<file path="config.mk">
export PLATFORM = asap7
export DESIGN_NAME = song_note_sequencer
export DESIGN_NICKNAME = d
export VERILOG_FILES = /design/src/rtl/song_note_sequencer.sv
export SDC_FILE = /design/constraint.sdc
export NUM_CORES = 1
export LEC_CHECK = 0
export BUFFER_PORTS_ARGS = -buffer_cell BUFx2_ASAP7_75t_R
export CAP_MARGIN = 0
export CORE_UTILIZATION = 54
export CORNER = BC
export CTS_BUF_LIST = BUFx16f_ASAP7_75t_R
export DETAILED_ROUTE_END_ITERATION = 6
export PLACE_DENSITY = 0.81
export REMOVE_ABC_BUFFERS = 1
export SLEW_MARGIN = 20
export SYNTH_ARGS = -nofsm -noshare
export SYNTH_HDL_FRONTEND = slang
export SYNTH_SLANG_ARGS = --single-unit
</file>
<file path="constraint.sdc">
# times in ps, capacitances in fF
create_clock -name clk -period 230 [get_ports clk]
set_input_delay 11.5 -clock clk [delete_from_list [all_inputs] [get_ports clk]]
set_output_delay 11.5 -clock clk [all_outputs]
set_load 3 [all_outputs]
</file>
<file path="src/rtl/song_note_sequencer.sv">
// -----------------------------------------------------------------------------
// song_note_sequencer
//
// Producer side of the note-load handshake into composite_note_player. Walks
// a song held in an external synchronous ROM (address {song, index}, data one
// cycle later) and hands each {note, duration} word to the player with a
// one-cycle load_new_note strobe whenever the player reports it is available.
// A zero duration field marks the end of a song; the last index slot also
// ends the song, so the note index never wraps back onto note 0.
//
// Ports:
//   clk             system clock, rising edge
//   reset           asynchronous reset, active low
//   play            1 = advance through the song, 0 = pause/hold
//   song            song select
//   available       player ready for its next note
//   rom_addr        registered song ROM address {song, index}
//   rom_data        ROM word {note, duration}, valid one cycle after rom_addr
//   next_song_note  registered {note, duration} presented to the player
//   load_new_note   registered one-cycle strobe, next_song_note valid while high
//   song_done       registered one-cycle pulse at end of song
//   note_index      index of the next note to fetch
// -----------------------------------------------------------------------------
module song_note_sequencer #(
    parameter int NOTE_W = 6,
    parameter int DUR_W  = 9,
    parameter int IDX_W  = 5,
    parameter int SONG_W = 2
) (
    input  logic                      clk,
    input  logic                      reset,
    input  logic                      play,
    input  logic [SONG_W-1:0]         song,
    input  logic                      available,
    output logic [SONG_W+IDX_W-1:0]   rom_addr,
    input  logic [NOTE_W+DUR_W-1:0]   rom_data,
    output logic [NOTE_W+DUR_W-1:0]   next_song_note,
    output logic                      load_new_note,
    output logic                      song_done,
    output logic [IDX_W-1:0]          note_index
);

    localparam int WORD_W = NOTE_W + DUR_W;
    localparam int ADDR_W = SONG_W + IDX_W;

    typedef enum logic [2:0] {
        S_IDLE,
        S_FETCH,
        S_CAPTURE,
        S_LOAD,
        S_HOLDOFF,
        S_WAIT_AVAIL,
        S_DONE
    } state_e;

    state_e              state_q, state_d;
    logic [SONG_W-1:0]   song_q, song_d;
    logic [ADDR_W-1:0]   rom_addr_q, rom_addr_d;
    logic [WORD_W-1:0]   next_song_note_q, next_song_note_d;
    logic                load_new_note_q, load_new_note_d;
    logic                song_done_q, song_done_d;
    logic [IDX_W-1:0]    note_index_q, note_index_d;
    logic                last_q, last_d;
    logic                song_change;

    // A new song selection aborts any note in progress; IDLE and DONE ignore
    // it because nothing is in flight there.
    assign song_change = (state_q != S_IDLE) && (state_q != S_DONE) && (song != song_q);

    always_comb begin
        // NOTE: every signal assigned here gets a default first so no path
        // leaves one unassigned, which would otherwise infer a latch.
        state_d          = state_q;
        song_d           = song_q;
        rom_addr_d       = rom_addr_q;
        next_song_note_d = next_song_note_q;
        note_index_d     = note_index_q;
        last_d           = last_q;
        song_done_d      = 1'b0;

        if (song_change) begin
            state_d      = S_IDLE;
            note_index_d = '0;
            last_d       = 1'b0;
        end else begin
            case (state_q)
                S_IDLE: begin
                    note_index_d = '0;
                    last_d       = 1'b0;
                    if (play && available) begin
                        song_d     = song;
                        rom_addr_d = {song, {IDX_W{1'b0}}};
                        state_d    = S_FETCH;
                    end
                end
                // Address was registered last cycle; the ROM samples it now.
                S_FETCH: state_d = S_CAPTURE;
                S_CAPTURE: begin
                    if (rom_data[DUR_W-1:0] == '0) begin
                        song_done_d = 1'b1;
                        state_d     = S_DONE;
                    end else begin
                        next_song_note_d = rom_data;
                        state_d          = S_LOAD;
                    end
                end
                S_LOAD: begin
                    note_index_d = note_index_q + IDX_W'(1);
                    // The top slot was just delivered; the wrapped index must
                    // never be fetched.
                    if (note_index_q == {IDX_W{1'b1}}) last_d = 1'b1;
                    state_d = S_HOLDOFF;
                end
                // Gives the player a cycle to drop available after the load.
                S_HOLDOFF: state_d = S_WAIT_AVAIL;
                S_WAIT_AVAIL: begin
                    if (last_q) begin
                        if (available) begin
                            song_done_d = 1'b1;
                            state_d     = S_DONE;
                        end
                    end else if (available && play) begin
                        rom_addr_d = {song_q, note_index_q};
                        state_d    = S_FETCH;
                    end
                end
                S_DONE: begin
                    if (!play) begin
                        state_d      = S_IDLE;
                        note_index_d = '0;
                        last_d       = 1'b0;
                    end
                end
                default: state_d = S_IDLE;
            endcase
        end

        // Strobe is decoded from the next state so it is high exactly while
        // the FSM sits in LOAD; an abort never lands in LOAD.
        load_new_note_d = (state_d == S_LOAD);
    end

    always_ff @(posedge clk or negedge reset) begin
        if (!reset) begin
            state_q          <= S_IDLE;
            song_q           <= '0;
            rom_addr_q       <= '0;
            next_song_note_q <= '0;
            load_new_note_q  <= 1'b0;
            song_done_q      <= 1'b0;
            note_index_q     <= '0;
            last_q           <= 1'b0;
        end else begin
            // NOTE: non-blocking assignments so every flop samples the values
            // from before this edge, independent of statement order.
            state_q          <= state_d;
            song_q           <= song_d;
            rom_addr_q       <= rom_addr_d;
            next_song_note_q <= next_song_note_d;
            load_new_note_q  <= load_new_note_d;
            song_done_q      <= song_done_d;
            note_index_q     <= note_index_d;
            last_q           <= last_d;
        end
    end

    assign rom_addr       = rom_addr_q;
    assign next_song_note = next_song_note_q;
    assign load_new_note  = load_new_note_q;
    assign song_done      = song_done_q;
    assign note_index     = note_index_q;

endmodule

</file>
<file path="asap7_excerpts/config.mk">
# Excerpt of asap7/config.mk
# The design's config.mk overrides what is set with ?=.
export DONT_USE_CELLS          = *x1p*_ASAP7* *xp*_ASAP7*
export DONT_USE_CELLS          += SDF* ICG*
export PLACE_DENSITY ?= 0.60
export MIN_ROUTING_LAYER       ?= M2
export MIN_CLK_ROUTING_LAYER   ?= M4
export MAX_ROUTING_LAYER       ?= M7
</file>
<file path="asap7_excerpts/tech.lef">
# Excerpt of asap7/lef/asap7_tech_1x_201209.lef
LAYER M2
  TYPE ROUTING ;
  DIRECTION HORIZONTAL ;
  WIDTH 0.018 ;
  PITCH 0.045 0.036 ;
END M2
LAYER M3
  TYPE ROUTING ;
  DIRECTION VERTICAL ;
  PITCH 0.036 ;
  WIDTH 0.018 ;
END M3
LAYER M4
  TYPE ROUTING ;
  DIRECTION HORIZONTAL ;
  PITCH 0.048 ;
  WIDTH 0.024 ;
END M4
LAYER M5
  TYPE ROUTING ;
  DIRECTION VERTICAL ;
  PITCH 0.048 ;
  WIDTH 0.024 ;
END M5
LAYER M6
  TYPE ROUTING ;
  DIRECTION HORIZONTAL ;
  PITCH 0.064 ;
  WIDTH 0.032 ;
END M6
LAYER M7
  TYPE ROUTING ;
  DIRECTION VERTICAL ;
  PITCH 0.064 ;
  WIDTH 0.032 ;
  TYPE ROUTING ;
  DIRECTION VERTICAL ;
END M7
# Excerpt of asap7/lef/asap7sc7p5t_28_R_1x_220121a.lef
SITE asap7sc7p5t
  CLASS CORE ;
  SIZE 0.054 BY 0.270 ;
END asap7sc7p5t
</file>
<file path="asap7_excerpts/setRC.tcl">
# Excerpt of asap7/setRC.tcl
# Resistance in kohm and capacitance in fF, per um of wire. Final timing uses extracted values instead.
set_layer_rc -layer M2 -resistance 4.62311E-02 -capacitance 1.84542E-01
set_layer_rc -layer M3 -resistance 3.63251E-02 -capacitance 1.53955E-01
set_layer_rc -layer M4 -resistance 2.03083E-02 -capacitance 1.89434E-01
set_layer_rc -layer M5 -resistance 1.93005E-02 -capacitance 1.71593E-01
set_layer_rc -layer M6 -resistance 1.18619E-02 -capacitance 1.76146E-01
set_layer_rc -layer M7 -resistance 1.25311E-02 -capacitance 1.47030E-01
set_wire_rc -signal -resistance 3.23151E-02 -capacitance 1.73323E-01
set_wire_rc -clock -resistance 5.13971E-02 -capacitance 1.44549E-01
</file>
<file path="asap7_excerpts/cells.lib">
/* Parts of the Liberty data used for synthesis and timing (excerpt, values as in the source).
   Cells: for some kinds of gate, the type with the most total area after synthesis (run 1). Some
   cells of the worst setup path after synthesis (run 1) are included. Some of that path's arcs have
   their delay table, in full. Further tables are examples, with their first few index points only.
   All files have the units and conditions of the first. Other cells, attributes and tables are
   omitted. */
/* asap7/lib/NLDM/asap7sc7p5t_AO_RVT_FF_nldm_211120.lib.gz */
library (asap7sc7p5t_AO_RVT_FF_nldm_211120) {
  delay_model : table_lookup;
  capacitive_load_unit (1,ff);
  leakage_power_unit : "1pW";
  time_unit : "1ps";
  voltage_unit : "1V";
  nom_temperature : 0;
  nom_voltage : 0.77;
  operating_conditions (PVT_0P77V_0C) {
    process : 1;
    temperature : 0;
    voltage : 0.77;
  }
  cell (AO21x1_ASAP7_75t_R) {
    area : 0.08748;
    leakage_power () {
      value : 82.0151;
    }
    pin (Y) {
      direction : output;
      function : "(A1 * A2) + (B)";
    }
    pin (A1) {
      direction : input;
      capacitance : 0.620008;
      rise_capacitance : 0.620008;
      fall_capacitance : 0.611597;
    }
    pin (A2) {
      direction : input;
      capacitance : 0.634173;
      rise_capacitance : 0.634173;
      fall_capacitance : 0.634001;
    }
    pin (B) {
      direction : input;
      capacitance : 0.634463;
      rise_capacitance : 0.626818;
      fall_capacitance : 0.634463;
    }
  }
}
/* asap7/lib/NLDM/asap7sc7p5t_INVBUF_RVT_FF_nldm_220122.lib.gz */
library (asap7sc7p5t_INVBUF_RVT_FF_nldm_211120) {
  lu_table_template (delay_template_7x7_x1) {
    variable_1 : input_net_transition;
    variable_2 : total_output_net_capacitance;
  }
  power_lut_template (power_template_7x7_x1) {
    variable_1 : input_transition_time;
    variable_2 : total_output_net_capacitance;
  }
  cell (BUFx12f_ASAP7_75t_R) {
    area : 0.26244;
    pin (Y) {
      direction : output;
      function : "A";
      timing () {
        related_pin : "A";
        timing_sense : positive_unate;
        timing_type : combinational;
        cell_rise (delay_template_7x7_x1) {
          index_1 ("5, 10, 20, 40, 80, 160, 320");
          index_2 ("5.76, 11.52, 23.04, 46.08, 92.16, 184.32, 368.64");
          values ( \
            "11.7695, 13.6289, 16.8438, 22.693, 33.9706, 56.3319, 100.961", \
            "13.2901, 15.1454, 18.3575, 24.2125, 35.4957, 57.8589, 102.44", \
            "15.7783, 17.655, 20.8807, 26.7487, 38.0435, 60.4112, 105.031", \
            "19.1883, 21.0962, 24.3763, 30.2871, 41.639, 64.019, 108.627", \
            "23.5832, 25.5927, 28.9187, 34.8112, 46.1412, 68.6625, 113.301", \
            "29.0419, 31.2327, 34.75, 40.7354, 52.1633, 74.497, 118.995", \
            "35.1259, 37.5945, 41.4923, 47.8605, 59.261, 81.5759, 126.105" \
          );
        }
      }
    }
    pin (A) {
      direction : input;
      capacitance : 2.60175;
      rise_capacitance : 2.60175;
      fall_capacitance : 2.59691;
    }
  }
  cell (INVx1_ASAP7_75t_R) {
    area : 0.04374;
    leakage_power () {
      value : 32.6162;
    }
    pin (Y) {
      direction : output;
      function : "!A";
      internal_power () {
        related_pin : "A";
        rise_power (power_template_7x7_x1) {
          index_1 ("5, 10");
          index_2 ("0.72, 1.44");
          values ( \
            "0.156114, 0.160783", \
            "0.150311, 0.153121" \
          );
        }
      }
    }
    pin (A) {
      direction : input;
      capacitance : 0.683716;
      rise_capacitance : 0.683678;
      fall_capacitance : 0.683716;
    }
  }
}
/* asap7/lib/NLDM/asap7sc7p5t_SIMPLE_RVT_FF_nldm_211120.lib.gz */
library (asap7sc7p5t_SIMPLE_RVT_FF_nldm_250407) {
  lu_table_template (delay_template_7x7) {
    variable_1 : input_net_transition;
    variable_2 : total_output_net_capacitance;
  }
  cell (AND2x2_ASAP7_75t_R) {
    area : 0.08748;
    cell_leakage_power : 91.3895;
    leakage_power () {
      value : 91.3895;
    }
    pin (Y) {
      direction : output;
      function : "(A * B)";
    }
    pin (A) {
      direction : input;
      capacitance : 0.565527;
      rise_capacitance : 0.565527;
      fall_capacitance : 0.554236;
    }
    pin (B) {
      direction : input;
      capacitance : 0.577011;
      rise_capacitance : 0.576139;
      fall_capacitance : 0.577011;
    }
  }
  cell (NAND3x2_ASAP7_75t_R) {
    area : 0.2916;
    pin (Y) {
      direction : output;
      function : "(!A) + (!B) + (!C)";
      timing () {
        related_pin : "B";
        timing_sense : negative_unate;
        timing_type : combinational;
        cell_fall (delay_template_7x7) {
          index_1 ("5, 10, 20, 40, 80, 160, 320");
          index_2 ("1.44, 2.88, 5.76, 11.52, 23.04, 46.08, 92.16");
          values ( \
            "6.70384, 8.19739, 11.1113, 16.8611, 28.3065, 51.1328, 96.7746", \
            "7.62916, 9.27644, 12.2287, 17.9945, 29.4363, 52.2965, 97.9232", \
            "8.81468, 10.7152, 14.0935, 20.1133, 31.5997, 54.4493, 100.083", \
            "10.2398, 12.6582, 16.7578, 23.6721, 35.833, 58.747, 104.416", \
            "11.2397, 14.5399, 19.9909, 28.6726, 42.7981, 67.2126, 113.017", \
            "10.6397, 15.2483, 22.676, 34.3928, 52.5112, 81.1263, 130.014", \
            "6.48478, 12.7535, 22.937, 38.9203, 63.1766, 99.9135, 157.82" \
          );
        }
      }
    }
    pin (A) {
      direction : input;
      capacitance : 2.8911;
      rise_capacitance : 2.88096;
      fall_capacitance : 2.8911;
    }
    pin (B) {
      direction : input;
      capacitance : 2.82094;
      rise_capacitance : 2.82094;
      fall_capacitance : 2.73117;
    }
    pin (C) {
      direction : input;
      capacitance : 2.6173;
      rise_capacitance : 2.6173;
      fall_capacitance : 2.52003;
    }
  }
  cell (OR3x1_ASAP7_75t_R) {
    area : 0.08748;
    cell_leakage_power : 72.8067;
    leakage_power () {
      value : 72.8067;
    }
    pin (Y) {
      direction : output;
      function : "(A) + (B) + (C)";
    }
    pin (A) {
      direction : input;
      capacitance : 0.653695;
      rise_capacitance : 0.653695;
      fall_capacitance : 0.652467;
    }
    pin (B) {
      direction : input;
      capacitance : 0.613187;
      rise_capacitance : 0.60146;
      fall_capacitance : 0.613187;
    }
    pin (C) {
      direction : input;
      capacitance : 0.646268;
      rise_capacitance : 0.633163;
      fall_capacitance : 0.646268;
    }
  }
}
/* asap7/lib/NLDM/asap7sc7p5t_SEQ_RVT_FF_nldm_220123.lib */
library (asap7sc7p5t_SEQ_RVT_FF_nldm_220123) {
  power_lut_template (passive_power_template_7x1) {
    variable_1 : input_transition_time;
  }
  cell (DFFASRHQNx1_ASAP7_75t_R) {
    area : 0.37908;
    leakage_power () {
      value : 190.671;
    }
    pin (QN) {
      direction : output;
      function : "IQN";
    }
    pin (CLK) {
      direction : input;
      capacitance : 0.503152;
      rise_capacitance : 0.503152;
      fall_capacitance : 0.502958;
      internal_power () {
        when : "(!D * !RESETN * !SETN * !QN)";
        rise_power (passive_power_template_7x1) {
          index_1 ("5, 10, 20");
          values ( \
            "0.3345, 0.32966, 0.324972" \
          );
        }
      }
    }
    pin (D) {
      direction : input;
      capacitance : 0.623429;
      rise_capacitance : 0.623429;
      fall_capacitance : 0.620511;
    }
    pin (RESETN) {
      direction : input;
      capacitance : 0.802909;
      rise_capacitance : 0.802909;
      fall_capacitance : 0.800303;
    }
    pin (SETN) {
      direction : input;
      capacitance : 1.16446;
      rise_capacitance : 1.16211;
      fall_capacitance : 1.16446;
    }
    ff (IQN,IQNN) {
      clear : "!SETN";
      clocked_on : "CLK";
      next_state : "!D";
      preset : "!RESETN";
    }
  }
}
</file>
======== Word-level counts from Yosys, hierarchy flattened ========
Index checks and enable logic that the tools add are counted.
word-level totals
  flip-flop bits (word level) ............. 35
  bits of input ports ..................... 21
  logic and storage cells ................. 62
cells by class
  add/sub/neg operators ................... 1
  equality and inequality tests ........... 15
  multiplexer cells ....................... 23
  bitwise logic cells ..................... 2
  reduce and logical (&&, ||, !) cells .... 13
operators with widths
  operator                                                         count
  7-bit 2-to-1 mux                                                 3
  3-bit one-hot mux with 7 select lines                            1
  3-bit 2-to-1 mux                                                 6
  5-bit one-hot mux with 3 select lines                            1
  7-bit one-hot mux with 2 select lines                            1
  5-bit 2-to-1 mux                                                 2
  3-bit by 2-bit == test with 1-bit output, second input constant  3
  3-bit == test, second input constant                             3
  9-bit logical NOT                                                1
  3-bit != test, second input constant                             3
  3-bit AND reduction                                              3
  1-bit 2-to-1 mux                                                 7
  2-bit != test, second input constant                             3
  5-bit by 1-bit adder with 5-bit output, second input constant    1
  5-bit == test, second input constant                             1
  5-bit AND reduction                                              1
  4-bit nonzero test                                               1
  3-bit by 1-bit == test with 1-bit output, second input constant  1
  1-bit logical AND                                                3
  3-bit logical NOT                                                1
  1-bit one-hot mux with 3 select lines                            1
  3-bit nonzero test                                               1
  2-bit != test                                                    1
  1-bit inverter                                                   2
  3 further kinds                                                  3

======== Depth between registers and ports, before layout ========
Gate-level depths: netlist (run 1).
  depth after elaboration ................. 6
  gate-level depth with buffers ........... 7
  depth with buffers taken out ............ 6

======== Worst setup path before layout (run 1) ========
No wires, ideal clock.
  path type ............................... flip-flop to flip-flop
  start point ............................. register state_q[1]
  end point ............................... register next_song_note_q[10] (netlist: next_song_note[10])
  library setup time ...................... 14.7 ps
  arrival ................................. 182.4 ps
  data required time ...................... 215.3 ps
  setup slack ............................. 32.9 ps
  cell stages (with the launch flop) ...... 8
  cells stage by stage .................... DFFASRHQNx1 -> INVx1 -> AND4x1 -> NAND3x2 -> INVx5 -> BUFx12f -> AND2x2 -> AO21x2
on the way
  word-level cells in the longest chain between the ends .. 5
  elaborated cells on any way between the ends .. 7
  those cells by class .................... eq/ne (2); bitwise (1); reduce/logical (4)
ends and longest elaborated chain
  item                                                 line  RTL
  start: declaration                                   56    state_e state_q, state_d;
  start signal: assignment                             156   state_q <= state_d;
  3-bit != test or 3-bit nonzero test (tied branches)  68    assign song_change = (state_q != S_IDLE) && (state_q != S_DONE) && (song != song_q);
  1-bit logical AND (2 in series)                      68
  1-bit inverter (no source line)                      n/a
  3-bit AND reduction (no source line) (*)             n/a
  end signal: assignment                               159   next_song_note_q <= next_song_note_d;
  end: declaration                                     59    logic [WORD_W-1:0] next_song_note_q, next_song_note_d;
Every way passes the cells marked *; elsewhere a longest branch is shown, timed or not.
A chain may end at the register's enable or synchronous reset.

======== Worst setup path after layout (run 1) ========
  start point ............................. register song_q[1]
  end point ............................... register note_index_q[1] (netlist: note_index[1])
on the way
  word-level cells in the longest chain between the ends .. 4
  elaborated cells on any way between the ends .. 6
  those cells by class .................... eq/ne (2); mux (1); reduce/logical (3)
ends and longest elaborated chain
  item                                                                  line  RTL
  start: declaration                                                    57    logic [SONG_W-1:0] song_q, song_d;
  start signal: assignment                                              157   song_q <= song_d;
  2-bit != test (*)                                                     68
  1-bit logical AND (*)                                                 68
  3-bit != test (no source line) or 4-bit nonzero test (tied branches)  n/a
  2-bit AND reduction (no source line)                                  n/a
  end signal: assignment                                                162   note_index_q <= note_index_d;
  end: declaration                                                      62    logic [IDX_W-1:0] note_index_q, note_index_d;
Marks and branches as above.

======== Use of the excerpt's cells after synthesis (run 1) ========
instances and area
  cell              count  area of all instances (sq um)
  DFFASRHQNx1       35     13.268
  INVx1             35     1.531
  AO21x1            16     1.400
  AND2x2            15     1.312
  OR3x1             12     1.050
  NAND3x2           1      0.292
  BUFx12f           1      0.262
  other types (25)  66     6.969
  total             181    26.084

======== Worst setup path after synthesis (run 1), arc by arc ========
No wires, ideal clock.
launch
  path type ............................... flip-flop to flip-flop
  clock arrival at the launching flip-flop .. 0.0 ps
arcs
  cell         pins       edge in and out  input transition (ps)  fanout  output load (fF)  cell delay (ps)
  DFFASRHQNx1  CLK -> QN  rise -> fall     0.0                    6       4.23              49.7
  INVx1        A -> Y     fall -> rise     33.2                   6       4.10              23.3
  AND4x1       A -> Y     rise -> rise     31.2                   6       5.68              40.9
  NAND3x2      B -> Y     rise -> fall     39.2                   7       6.76              17.8
  INVx5        A -> Y     fall -> rise     24.8                   7       6.06              11.4
  BUFx12f      A -> Y     rise -> rise     13.8                   10      6.45              14.5
  AND2x2       B -> Y     rise -> rise     7.6                    1       0.63              13.9
  AO21x2       B -> Y     rise -> rise     6.1                    1       0.62              10.9
at the end point
  arrival ................................. 182.4 ps
  data required time ...................... 215.3 ps
  setup slack ............................. 32.9 ps

==> results.txt, run 1 <==
The cell sitting at the root of the clock tree is a BUFx16f_ASAP7_75t_R. The worst slew slack as a fraction of its limit is 0.653, and the wire length after detailed routing is 485 um. In this run the power spent charging and discharging nets is 347 uW. STA classifies the critical path endpoint as a register.

The post-synthesis cell type count was 32. The first global-routing pass estimated 803 um of wire. Die extent in y: 8.95 um. The worst setup path is launched from a register. The sequential area share after synthesis came out at 0.509. The wire length on M2 is 173 um, and the share of layout cells above drive strength 1 is 0.364. A synthesized cell averages 0.144 um^2. The number of setup violations in the final report is 0, and the top fanout value on the critical path is 7. The logs give 58 um for the routed wire length on M4 and 25 for the count of standard-cell rows. Global routing finished with a remaining overflow of 0. The number of flip-flops and latches in the synthesized netlist was 35. After detailed routing, the M3 layer carries 228 um of wire.

In this run, post-CTS repair resized a total of 0 instances. The total of max-cap violations came out at 0. Count of H-tree levels built during CTS: 2.

The switching fraction of total power is 0.345, and the starting utilization of the core area is 0.559. The tools report the part of the power in the clock network as 0.302. The number of hold-slack violations in the final timing report is 2.

The run gives 34.2 um^2 as the post-layout instance area. The logs give 50 for the number of top-level design ports and 5 for the number of buffers created by CTS. The count of yosys warnings during synthesis was 1; the clock slew seen by the registers of the worst setup and hold paths was 8 ps.

The leakage power of the design is 0.0173 uW. The power density normalized to cell area came out at 29400 nW/um^2. The worst-case IR drop observed on VDD is 7.51 mV. 0 antenna diodes ended up in the layout.

For the worst setup path, the data arrival time is 221 ps. From left edge to right edge, the die measures 8.95 um. Compared with the post-synthesis result, the final layout area differs by 31.3%. Setup repair after global routing left no endpoint under its margin. For the worst-skew pair, the clock arrives at the later sink with an insertion delay of 32 ps. The clock passes through at most 2 buffers.

The final reports fail on hold timing. In this run the remaining antenna-violating nets after routing total 0. The portion of total power attributed to combinational logic is 0.380. The number of global-route vias before repair is 1864, and the share of total power in sequential cells is 0.319.

The smallest clock period supported by the final layout is computed as 203 ps. In this run the cell area measured after placement is 32.3 um^2. The maximum achievable frequency came out at 4930 MHz. The critical path is of the register to register type.

The pre-antenna-repair detailed-routing pass consisted of 3 iterations. The data required time at the worst endpoint was 248 ps. Final count of pins violating max slew: 0. The tools report the post-DP HPWL as 376 um. TritonCTS built the clock tree. The count of buffers inserted at the top-level ports was 49; the die footprint was 80.1 um^2.

The post-route worst hold slack was -1.28 ps. The detailed router used layers up to and including M5. Maximum number of pins on one net before global-route repair: 36. After detailed routing, the number of vias per cell comes to 6.07. After detailed routing, the number of remaining DRC violations is 0.

The fraction of the cycle the final worst path needs is 0.882, and the final weighted congestion of routability-driven global placement is 0.529. Internal power comes to 660 uW. The flip-flop cell with the highest count after synthesis is DFFASRHQNx1_ASAP7_75t_R. Net count reported at finish: 292. For the final database, setup skew stands at 1.95 ps. Summing over every cut layer, the via total after detailed routing is 1956.

The post-synth design cell area came out at 26.1 um^2. The cell count after synthesis came out at 181. The core region is 46.7 um^2.

The flow ran to the end, but the final reports show violations. After detailed routing, the average wire length per cell comes to 1.51 um. The clock net sink count is 35, and the post-synthesis async set-or-reset flop share is 1.00.

The logs give 0.0803 for the aggregate global-route resource usage and 31 for the detailed router's first-iteration violation count. For the final routed database, the setup TNS stands at 0 ps. The slew of the pin with the lowest slew margin is 111 ps. The path class of the lowest-slack min-delay path is primary input to async pin.
area by class of cell:
type,count,area (um^2)
flip-flops and latches,35,13.3
fillers,264,12.4
multi-input cells,103,10.5
repair buffers,55,4.07
inverters,36,1.63
clock buffers,5,1.60
tie cells,35,1.53
well taps,50,1.46
clock inverters,3,0.190
cells by family (layout without fill, tap and decap cells):
logic type	after synthesis	in the layout	synth area share
flip-flops	35	35	0.509
AO/OA/AOI/OAI	44	44	0.179
XOR/XNOR	2	2	0.0123
buffers and inverters	42	99	0.0872
AND/OR/NAND/NOR	56	56	0.206
other	1	35	0.00168
adder cells (fa/ha/maj)	1	1	0.00503
placed cells by master (no fill, tap or decap), drive strengths merged, types with 2 or more instances in the layout:
master	n
BUF	60
INV	39
DFFASRHQN	35
TIEHI	35
AO21	23
AND2	16
OR3	12
NAND2	8
OAI21	7
AND4	5
AND3	4
NOR2	4
OA21	3
AOI21	3
XOR2	2
AO32	2
OA211	2
AO221	2
OR2	2
OR4	2
flip-flops by register name, indices dropped and copies added (netlist names):
name            count
last_q              1
note_index          5
song_done           1
next_song_note     15
state_q             3
rom_addr            7
song_q              2
load_new_note       1
worst paths after layout:
path | end | slack, ps | cells past startpoint | startpoint
max in group asynchronous | song_q[0] | 208 | 1 | reset
hold / removal | next_song_note[4] | -1 | 1 | reset
setup / recovery | note_index[1] | 27 | 5 | song_q[1]
hold reg to reg | rom_addr[3] | 38 | 1 | rom_addr[3]
setup reg to reg | note_index[1] | 27 | 5 | song_q[1]
min in group clk | next_song_note[14] | 6 | 3 | rom_data[14]
what timing repair did:
action                    in CTS  in global routing
hold endpoints to repair       2                  0
setup buffers                  0                  0
hold buffers                   2                  0
through the flow:
step                total power (uW)   util  hold WS (ps)  std cells  worst slack (ps)
global route                    1040  0.734          3.03        322              23.7
detailed placement               706  0.693          31.3        312              28.7
global placement                 701  0.693          30.7        312              31.0
floorplan                        591      -         -5.40        209              23.0
finish                          1010  0.734         -1.28        322              27.3
CTS                             1010  0.734          1.13        322              28.2
per-layer routing:
layer / GRT usage / vias up
M1: - / 737
M2: 0.165 / 1051
M3: 0.159 / 140
M4: 0.0373 / 28
M5: 0.0335 / 0
M6: 0 / 0
M7: 0 / -
cell usage after synthesis (2+ instances only):
| master | number | area [um^2] |
|---|---|---|
| DFFASRHQNx1_ASAP7_75t_R | 35 | 13.3 |
| INVx1_ASAP7_75t_R | 35 | 1.53 |
| AO21x1_ASAP7_75t_R | 16 | 1.40 |
| AND2x2_ASAP7_75t_R | 15 | 1.31 |
| OR3x1_ASAP7_75t_R | 12 | 1.05 |
| NAND2x1_ASAP7_75t_R | 8 | 0.700 |
| AO21x2_ASAP7_75t_R | 7 | 0.714 |
| OAI21x1_ASAP7_75t_R | 7 | 0.816 |
| AND4x1_ASAP7_75t_R | 5 | 0.510 |
| AND3x1_ASAP7_75t_R | 4 | 0.350 |
| BUFx2_ASAP7_75t_R | 4 | 0.292 |
| NOR2x1_ASAP7_75t_R | 4 | 0.350 |
| AOI21x1_ASAP7_75t_R | 3 | 0.350 |
| OA21x2_ASAP7_75t_R | 3 | 0.306 |
| AO221x1_ASAP7_75t_R | 2 | 0.292 |
| AO32x1_ASAP7_75t_R | 2 | 0.233 |
| OA211x2_ASAP7_75t_R | 2 | 0.233 |
| OR2x2_ASAP7_75t_R | 2 | 0.175 |
| XOR2x2_ASAP7_75t_R | 2 | 0.321 |
power by group through the flow:
stage	Combinational (uW)	Clock [uW]	Sequential [uW]
6_report	383	304	321
3_5_place_dp	382	0	324
2_1_floorplan	266	0	325
4_1_cts	384	305	321
3_3_place_gp	378	0	323
5_1_grt	400	312	324
critical path: stages, from the launching register on:
cell and delay [ps]:
DFFASRHQNx1_ASAP7_75t_R 48, XOR2x2_ASAP7_75t_R 31, AND4x1_ASAP7_75t_R 40, AO221x1_ASAP7_75t_R 40
OR3x1_ASAP7_75t_R 16, AND2x2_ASAP7_75t_R 14
Note: power is estimated with default switching activity, not from simulation.
==> inputs of run 2 (changes only) <==
- CORE_UTILIZATION: 54 -> 55
- CTS_BUF_LIST: BUFx16f_ASAP7_75t_R -> BUFx4_ASAP7_75t_R BUFx8_ASAP7_75t_R
- PLACE_DENSITY: 0.81 -> 0.82
==> run 2 against run 1 <==
The flow still finishes with violations (hold timing). Clock power fell by 52%. Flip-flop and latch count did not move. Cell count rose by 5.9%. Sequential power fell by 2%. Fmax fell by 0.89%. Utilization rose by 1.4 points. Hold slack improved by 0.20 ps. Critical endpoint is now next_song_note[5].
==> results.txt, run 2 (synthesis gave the netlist of run 1 again) <==
The tools report the remaining antenna violation count after routing as 0 (unchanged). The share of layout cells above drive strength 1 is 0.409 (+0.0450). The flow ran to the end, but the final reports show violations. The number of hold-slack violations in the final timing report was 3 (+1); the number of flip-flops under the largest register name was 15 (unchanged). The count of buffers inserted at the top-level ports was 49 (unchanged); the leakage power of the design was 0.0171 uW (-1.1%). For the post-route worst hold slack, the log shows -1.08 ps (+0.199 ps). The critical path in this run is classified as register to register. The logs give 46.3 um^2 (-0.78%) for the placeable core region and 18 (-42%) for the detailed router's first-iteration violation count.

The run gives 0 (unchanged) as the post-CTS setup repair buffer count. The portion of total power attributed to combinational logic is 0.462 (+0.082), and the internal power summed over all cells is 535 uW (-19%). The maximum achievable frequency came out at 4890 MHz (-0.89%). The number of top-level design ports is 50 (unchanged), and the aggregate negative setup slack is 0 ps (unchanged).

The clock slew seen by the registers of the worst setup and hold paths is 16 ps (+8 ps), and the number of fill cells in the layout is 257 (-2.7%). The horizontal extent of the die is 8.89 um (-0.72%), and the fraction of the cycle the final worst path needs is 0.889 (+0.00789). The starting utilization of the core area is 0.563 (+0.00441), and the routed wirelength normalized by instance count is 1.45 um (-4.0%). The logs give 0 (unchanged) for the residual DRC count and 256 ps (+8 ps) for the data required time at the worst endpoint. For the total net switching power, the log shows 321 uW (-7.6%).

The worst clock skew was 2.33 ps (+0.383 ps); the antenna diode count was 0 (unchanged). The time the final worst path needs with I/O delays and setup is 205 ps (+1.82 ps). The net count reported at finish came out at 311 (+6.5%). The logic depth of the worst register-to-register path works out to 6 (+1).

The kind of start point of the critical path was a register. The path class of the lowest-slack min-delay path is primary input to async pin. The final reports fail on hold timing. The tools report the clock root buffer as BUFx4_ASAP7_75t_R.

For the final count of pins violating max slew, the log shows 0 (unchanged). The die footprint is 79.0 um^2 (-1.4%), and the maximum number of pins on one net before global-route repair is 36 (unchanged). For the wire length after detailed routing, the log shows 493 um (+1.6%). For the share of total power in sequential cells, the log shows 0.367 (+0.048). The count of H-tree levels built during CTS is 2 (unchanged). The power density normalized to cell area was 24700 nW/um^2 (-16%). The run gives 0.653 (about the same) as the worst slew slack as a fraction of its limit.

The slowest stage of the critical path belongs to the cell DFFASRHQNx1_ASAP7_75t_R. The slack of the worst reg-to-reg path is 25 ps (-2 ps). The critical path goes through XOR2x2, AND4x1, NAND3x2, INVx5, AND2x2, AO21x1. The die extent in y was 8.89 um (-0.72%); the number of setup violations in the final report was 0 (unchanged). The worst setup slack after placement was 28.9 ps (+0.183 ps). The endpoint class of the critical path is a register. Leaving out fill and tap cells, the most frequent cells in the layout are BUFx2_ASAP7_75t_R, INVx1_ASAP7_75t_R, DFFASRHQNx1_ASAP7_75t_R, TIEHIx1_ASAP7_75t_R, AO21x1_ASAP7_75t_R.

The run gives 1995 (+2.0%) as the total via count in the routed design. Setup repair after global routing left no endpoint under its margin. TritonCTS built the clock tree. The tools report the global-route wire length before repair as 840 um (+4.6%). The most common library cell in the layout ignoring fill and taps was BUFx2_ASAP7_75t_R. The part of the power in the clock network came out at 0.171 (-0.131). The worst setup slack after layout was 25.4 ps (-1.82 ps).

The switching fraction of total power was 0.375 (+0.0303). The tools report the number of global-route vias before repair as 1884 (+1.1%). The arrival time of the worst setup path was 231 ps (+10 ps); the slew of the pin with the lowest slew margin was 111 ps (-0.0715 ps). The peak ir drop on the vdd network came out at 4.82 mV (-36%). The logs give 2 (unchanged) for the deepest clock path buffer count and 35 (unchanged) for the clock net sink count.

The average vias per placed instance works out to 5.85 (-3.7%). The startpoint of the lowest-slack register-to-register path was song_q[1]. Delay of the slowest cell on the worst path: 50 ps (+2 ps). The endpoint identified for the worst register-to-register timing path is next_song_note[5]. The top fanout value on the critical path is 16 (+9), and the clock latency on the worst-skew pair is 40 ps (+9 ps).

The post-DP HPWL is 371 um (-1.2%). The final weighted congestion of routability-driven global placement came out at 0.516 (-2.5%). The tools report the total of max-cap violations as 0 (unchanged). The count of standard-cell rows came out at 25 (unchanged).

The global-route congestion overflow total was 0 (unchanged); the length of the first detailed-routing pass in iterations was 2 (-1). From synthesis to final layout, the design area changed by 32.8%. Number of buffers created by CTS: 5 (unchanged).

The aggregate global-route resource usage is 0.0835 (+0.00316).
==> run 2: cell count changes in the layout (fill, tap and decap cells not counted) <==
cell / previous run / this run
BUFx4_ASAP7_75t_R: 0 / 7
INVx4_ASAP7_75t_R: 1 / 0
INVx1_ASAP7_75t_R: 36 / 35
BUFx16f_ASAP7_75t_R: 5 / 0
BUFx2_ASAP7_75t_R: 51 / 69
BUFx3_ASAP7_75t_R: 4 / 5
==> run 2: worst max path at each step <==
stage	start	end	slack, ps
after floorplan	state_q[0]	rom_addr[5]	23
final	song_q[1]	next_song_note[5]	25
after global routing	song_q[1]	next_song_note[5]	20
after CTS	song_q[1]	next_song_note[5]	26
after global placement	song_q[1]	note_index[1]	31
after detailed placement	song_q[1]	note_index[2]	29
==> run 2: final cells by class <==
type	count	area [um^2]	share of cell area
clock inverter	1	0.0583	0.00168
sequential	35	13.3	0.383
timing repair buffer	74	5.47	0.158
clock buffer	7	0.714	0.0206
tie	35	1.53	0.0442
multi-input combinational	103	10.5	0.303
inverter	36	1.63	0.0472
tap	50	1.46	0.0421
==> run 2: stage by stage <==
step | util | cell area (um^2) | power [uW] | instances
2_1_floorplan | - | 26.9 | 591 | 209
3_3_place_gp | 0.700 | 32.4 | 703 | 313
3_5_place_dp | 0.700 | 32.4 | 706 | 313
4_1_cts | 0.748 | 34.6 | 859 | 341
5_1_grt | 0.748 | 34.6 | 888 | 341
6_report | 0.748 | 34.6 | 856 | 341
==> run 2: power groups by stage <==
stage	registers (uW)	clock network [uW]	logic, uW
5_1_grt	317	156	414
3_3_place_gp	318	0	385
2_1_floorplan	325	0	266
6_report	314	146	396
4_1_cts	314	149	396
3_5_place_dp	319	0	387
==> run 2: critical path: cells and delay by family (launching register included) <==
| kind | cells | cell delay [ps] |
|---|---|---|
| AOI/OAI and AO/OA | 1 | 12 |
| DFF | 1 | 50 |
| xor gates and xnor gates | 1 | 31 |
| and+or+nand+nor | 3 | 79 |
| buffers and inverters | 1 | 17 |
==> run 2: repair_timing <==
item / 4_1_cts / 5_1_grt
hold buffers: 20 / 0
gates resized for setup: 0 / 0
endpoints found under the hold margin: 52 / 0
==> run 2: layer usage <==
layer  vias to the layer above  wire length, um  track usage
M4                          22               61       0.0359
M3                         133              229        0.161
M6                           0                0            0
M2                        1065              181        0.181
M7                           -                0            0
M1                         775                -            -
M5                           0               21       0.0321
==> inputs of run 3 (changes only) <==
- clock period: 230 -> 270 ps (I/O delays scaled with it)
==> run 3 against run 2 <==
The flow still finishes with violations (hold timing). Flip-flop and latch count did not move. Sequential share of layout area increased by 0.47 points. Setup slack better by 24 ps. Critical path type unchanged. Largest cell class unchanged.
==> results.txt, run 3 (synthesis gave the netlist of run 1 again) <==
The area growth from synthesis to layout is 31.1%. The critical path starts at state_q[1]. Time the final worst path needs with I/O delays and setup: 221 ps (+16.4 ps). The count of non-filler cells in the finished layout was 336 (-1.5%). TritonCTS built the clock tree. Family with the most delay on the worst path: simple AND/OR/NAND/NOR gates. STA classifies the critical path endpoint as a register. Leaving out fill and tap cells, the most frequent cell in the layout is BUFx2_ASAP7_75t_R. The run gives 13.3 um^2 (unchanged) as the area occupied by registers.

The tools report the clock net sink count as 35 (unchanged). The path class of the lowest-slack min-delay path was primary input to async pin. The post-route worst hold slack was -3.27 ps (-2.19 ps). The slew of the pin with the lowest slew margin came out at 121 ps (+10.1 ps).

The logs give 2.42 ps (+0.0897 ps) for the worst clock skew and 0 (unchanged) for the post-CTS setup repair buffer count. The total via count in the routed design came out at 2005 (+0.50%). The portion of total power attributed to combinational logic came out at 0.453 (-0.009).

The worst setup path is of the register to register kind. The horizontal extent of the die is 8.89 um (unchanged). The number of fill cells in the layout is 235 (-8.6%), and the average vias per placed instance is 5.97 (+2.0%). The run gives 46.3 um^2 (unchanged) as the placeable core region. The placed instance count is 309 (-1.3%), and the fraction of the cycle the final worst path needs is 0.818 (-0.0709). The final reports fail on hold timing. The count of standard-cell rows was 25 (unchanged). The tools report the data required time at the worst endpoint as 298 ps (+41 ps). The count of buffers inserted at the top-level ports is 49 (unchanged), and the count of buffer and inverter cells on the critical path is 2 (+1). The net count reported at finish was 306 (-1.6%); the number of global-route vias before repair was 1896 (+0.64%). The die extent in y is 8.89 um (unchanged), and the routed wirelength normalized by instance count is 1.52 um (+5.2%).

STA classifies the critical path startpoint as a register. The multi-input combinational cell area came out at 10.5 um^2 (unchanged). The clock slew seen by the registers of the worst setup and hold paths was 16 ps (about the same).

The worst register-to-register path ends at next_song_note[2]. The slack of the worst reg-to-reg path is 49 ps (+24 ps), and the total net switching power is 277 uW (-14%). The worst slew slack as a fraction of its limit is 0.622 (-0.0317). In this run the critical register-to-register path is launched from state_q[1].

The global-route wire length before repair came out at 851 um (+1.3%). The top fanout value on the critical path is 16 (unchanged). The die footprint was 79.0 um^2 (unchanged). The arrival time of the worst setup path was 249 ps (+18 ps); the post-cts repair resize count was 0 (unchanged).

The antenna diode count is 0 (unchanged), and the delay of the slowest cell on the worst path is 56 ps (+6 ps). CTS placed an instance of BUFx4_ASAP7_75t_R at the clock tree root. The number of top-level design ports was 50 (unchanged). The tools report the starting utilization of the core area as 0.563 (unchanged). Share of total power in sequential cells: 0.371 (+0.004). The logs give 2 (unchanged) for the deepest clock path buffer count and 0 ps (unchanged) for the aggregate negative setup slack.

Part of the power in the clock network: 0.176 (+0.005). For this design, the slowest cell found on the critical path is DFFASRHQNx1_ASAP7_75t_R. The final count of pins violating max slew was 0 (unchanged).

The logs give 34.2 um^2 (-1.2%) for the post-layout instance area and 0.739 (-0.00913) for the end-of-flow core utilization. The tools report the maximum number of pins on one net before global-route repair as 36 (unchanged). Count of H-tree levels built during CTS: 2 (unchanged). The wire length after detailed routing came out at 511 um (+3.7%). Traced cell by cell, the critical path runs through INVx1, AND4x1, NAND3x2, INVx5, AND2x2, AO21x1. The total of max-cap violations was 0 (unchanged); the leakage power of the design was 0.0165 uW (-3.3%). The switching fraction of total power was 0.380 (+0.00534); the internal power summed over all cells was 451 uW (-16%). For the number of buffers created by CTS, the log shows 5 (unchanged).

The run gives 4530 MHz (-7.4%) as the maximum achievable frequency. The remaining antenna violation count after routing was 0 (unchanged). The number of flip-flops under the largest register name came out at 15 (unchanged).

The run finished, with violations left. The final weighted congestion of routability-driven global placement was 0.513 (-0.45%). The post-DP HPWL was 374 um (+0.84%).

The logs give 39 (+21) for the detailed router's first-iteration violation count and 3 (+1) for the length of the first detailed-routing pass in iterations. The logs give 0 (unchanged) for the global-route congestion overflow total and 3 (unchanged) for the number of hold-slack violations in the final timing report. The clock latency on the worst-skew pair is 41 ps (about the same). The power density normalized to cell area is 21300 nW/um^2 (-14%), and the residual DRC count is 0 (unchanged).

The number of setup violations in the final report is 0 (unchanged). The logic depth of the worst register-to-register path is 6 (unchanged). Setup repair after global routing left no endpoint under its margin.

The share of layout cells above drive strength 1 was 0.399 (-0.0103). The tools report the peak ir drop on the vdd network as 4.78 mV (-0.83%). The cell area reported after detailed placement is 32.0 um^2 (-1.1%). The tools report the aggregate global-route resource usage as 0.0854 (+0.00190).

Leaving out fill and tap cells, the most frequent cells in the layout are BUFx2_ASAP7_75t_R, INVx1_ASAP7_75t_R, DFFASRHQNx1_ASAP7_75t_R, TIEHIx1_ASAP7_75t_R, AO21x1_ASAP7_75t_R.
-- run 3: how the worst max path moves through the flow --
stage	cells after the start	slack [ps]	end
6_report	6	49	next_song_note[2]
5_1_grt	6	41	next_song_note[5]
4_1_cts	6	52	next_song_note[14]
3_5_place_dp	6	54	next_song_note[7]
3_3_place_gp	6	59	next_song_note[6]
2_1_floorplan	5	63	rom_addr[5]
-- run 3: timing repair --
action,4_1_cts,5_1_grt
hold buffers,19,0
hold endpoints to repair,52,0
setup endpoints to repair,0,0
-- run 3: per-layer routing --
metal	GRT usage	up-vias	wire length, um
M1	-	765	-
M2	0.190	1065	184
M3	0.166	151	242
M4	0.0354	24	67
M5	0.0277	0	18
M6	0	0	0
M7	0	-	0
-- run 3: worst register-to-register path, delay by kind of cell (launching register included) --
kind | cells | stage delay, ps
flops | 1 | 56
buf+inv | 2 | 49
simple gates | 3 | 92
compound gates | 1 | 11
-- run 3: through the flow --
stage / setup WS, ps / hold slack (ps) / total power [uW]
floorplan: 63.0 / -3.40 / 503
global placement: 58.9 / 32.3 / 593
detailed placement: 54.4 / 32.3 / 596
CTS: 51.9 / 0.826 / 728
global route: 41.4 / 1.78 / 751
finish: 49.0 / -3.27 / 728
-- run 3: layout make-up --
cell class                      count  share of cell area
Clock inverter                      1             0.00171
Tap cell                           50              0.0426
Multi-Input combinational cell    103               0.307
Inverter                           36              0.0477
Timing Repair Buffer               69               0.147
Clock buffer                        7              0.0209
Sequential cell                    35               0.388
Tie cell                           35              0.0448
-- run 3: power by group through the flow --
stage          Combinational [uW]  Sequential (uW)  Clock, uW
2_1_floorplan                 227              277          0
3_3_place_gp                  320              273          0
3_5_place_dp                  323              273          0
4_1_cts                       330              269        129
5_1_grt                       344              273        134
6_report                      329              270        128
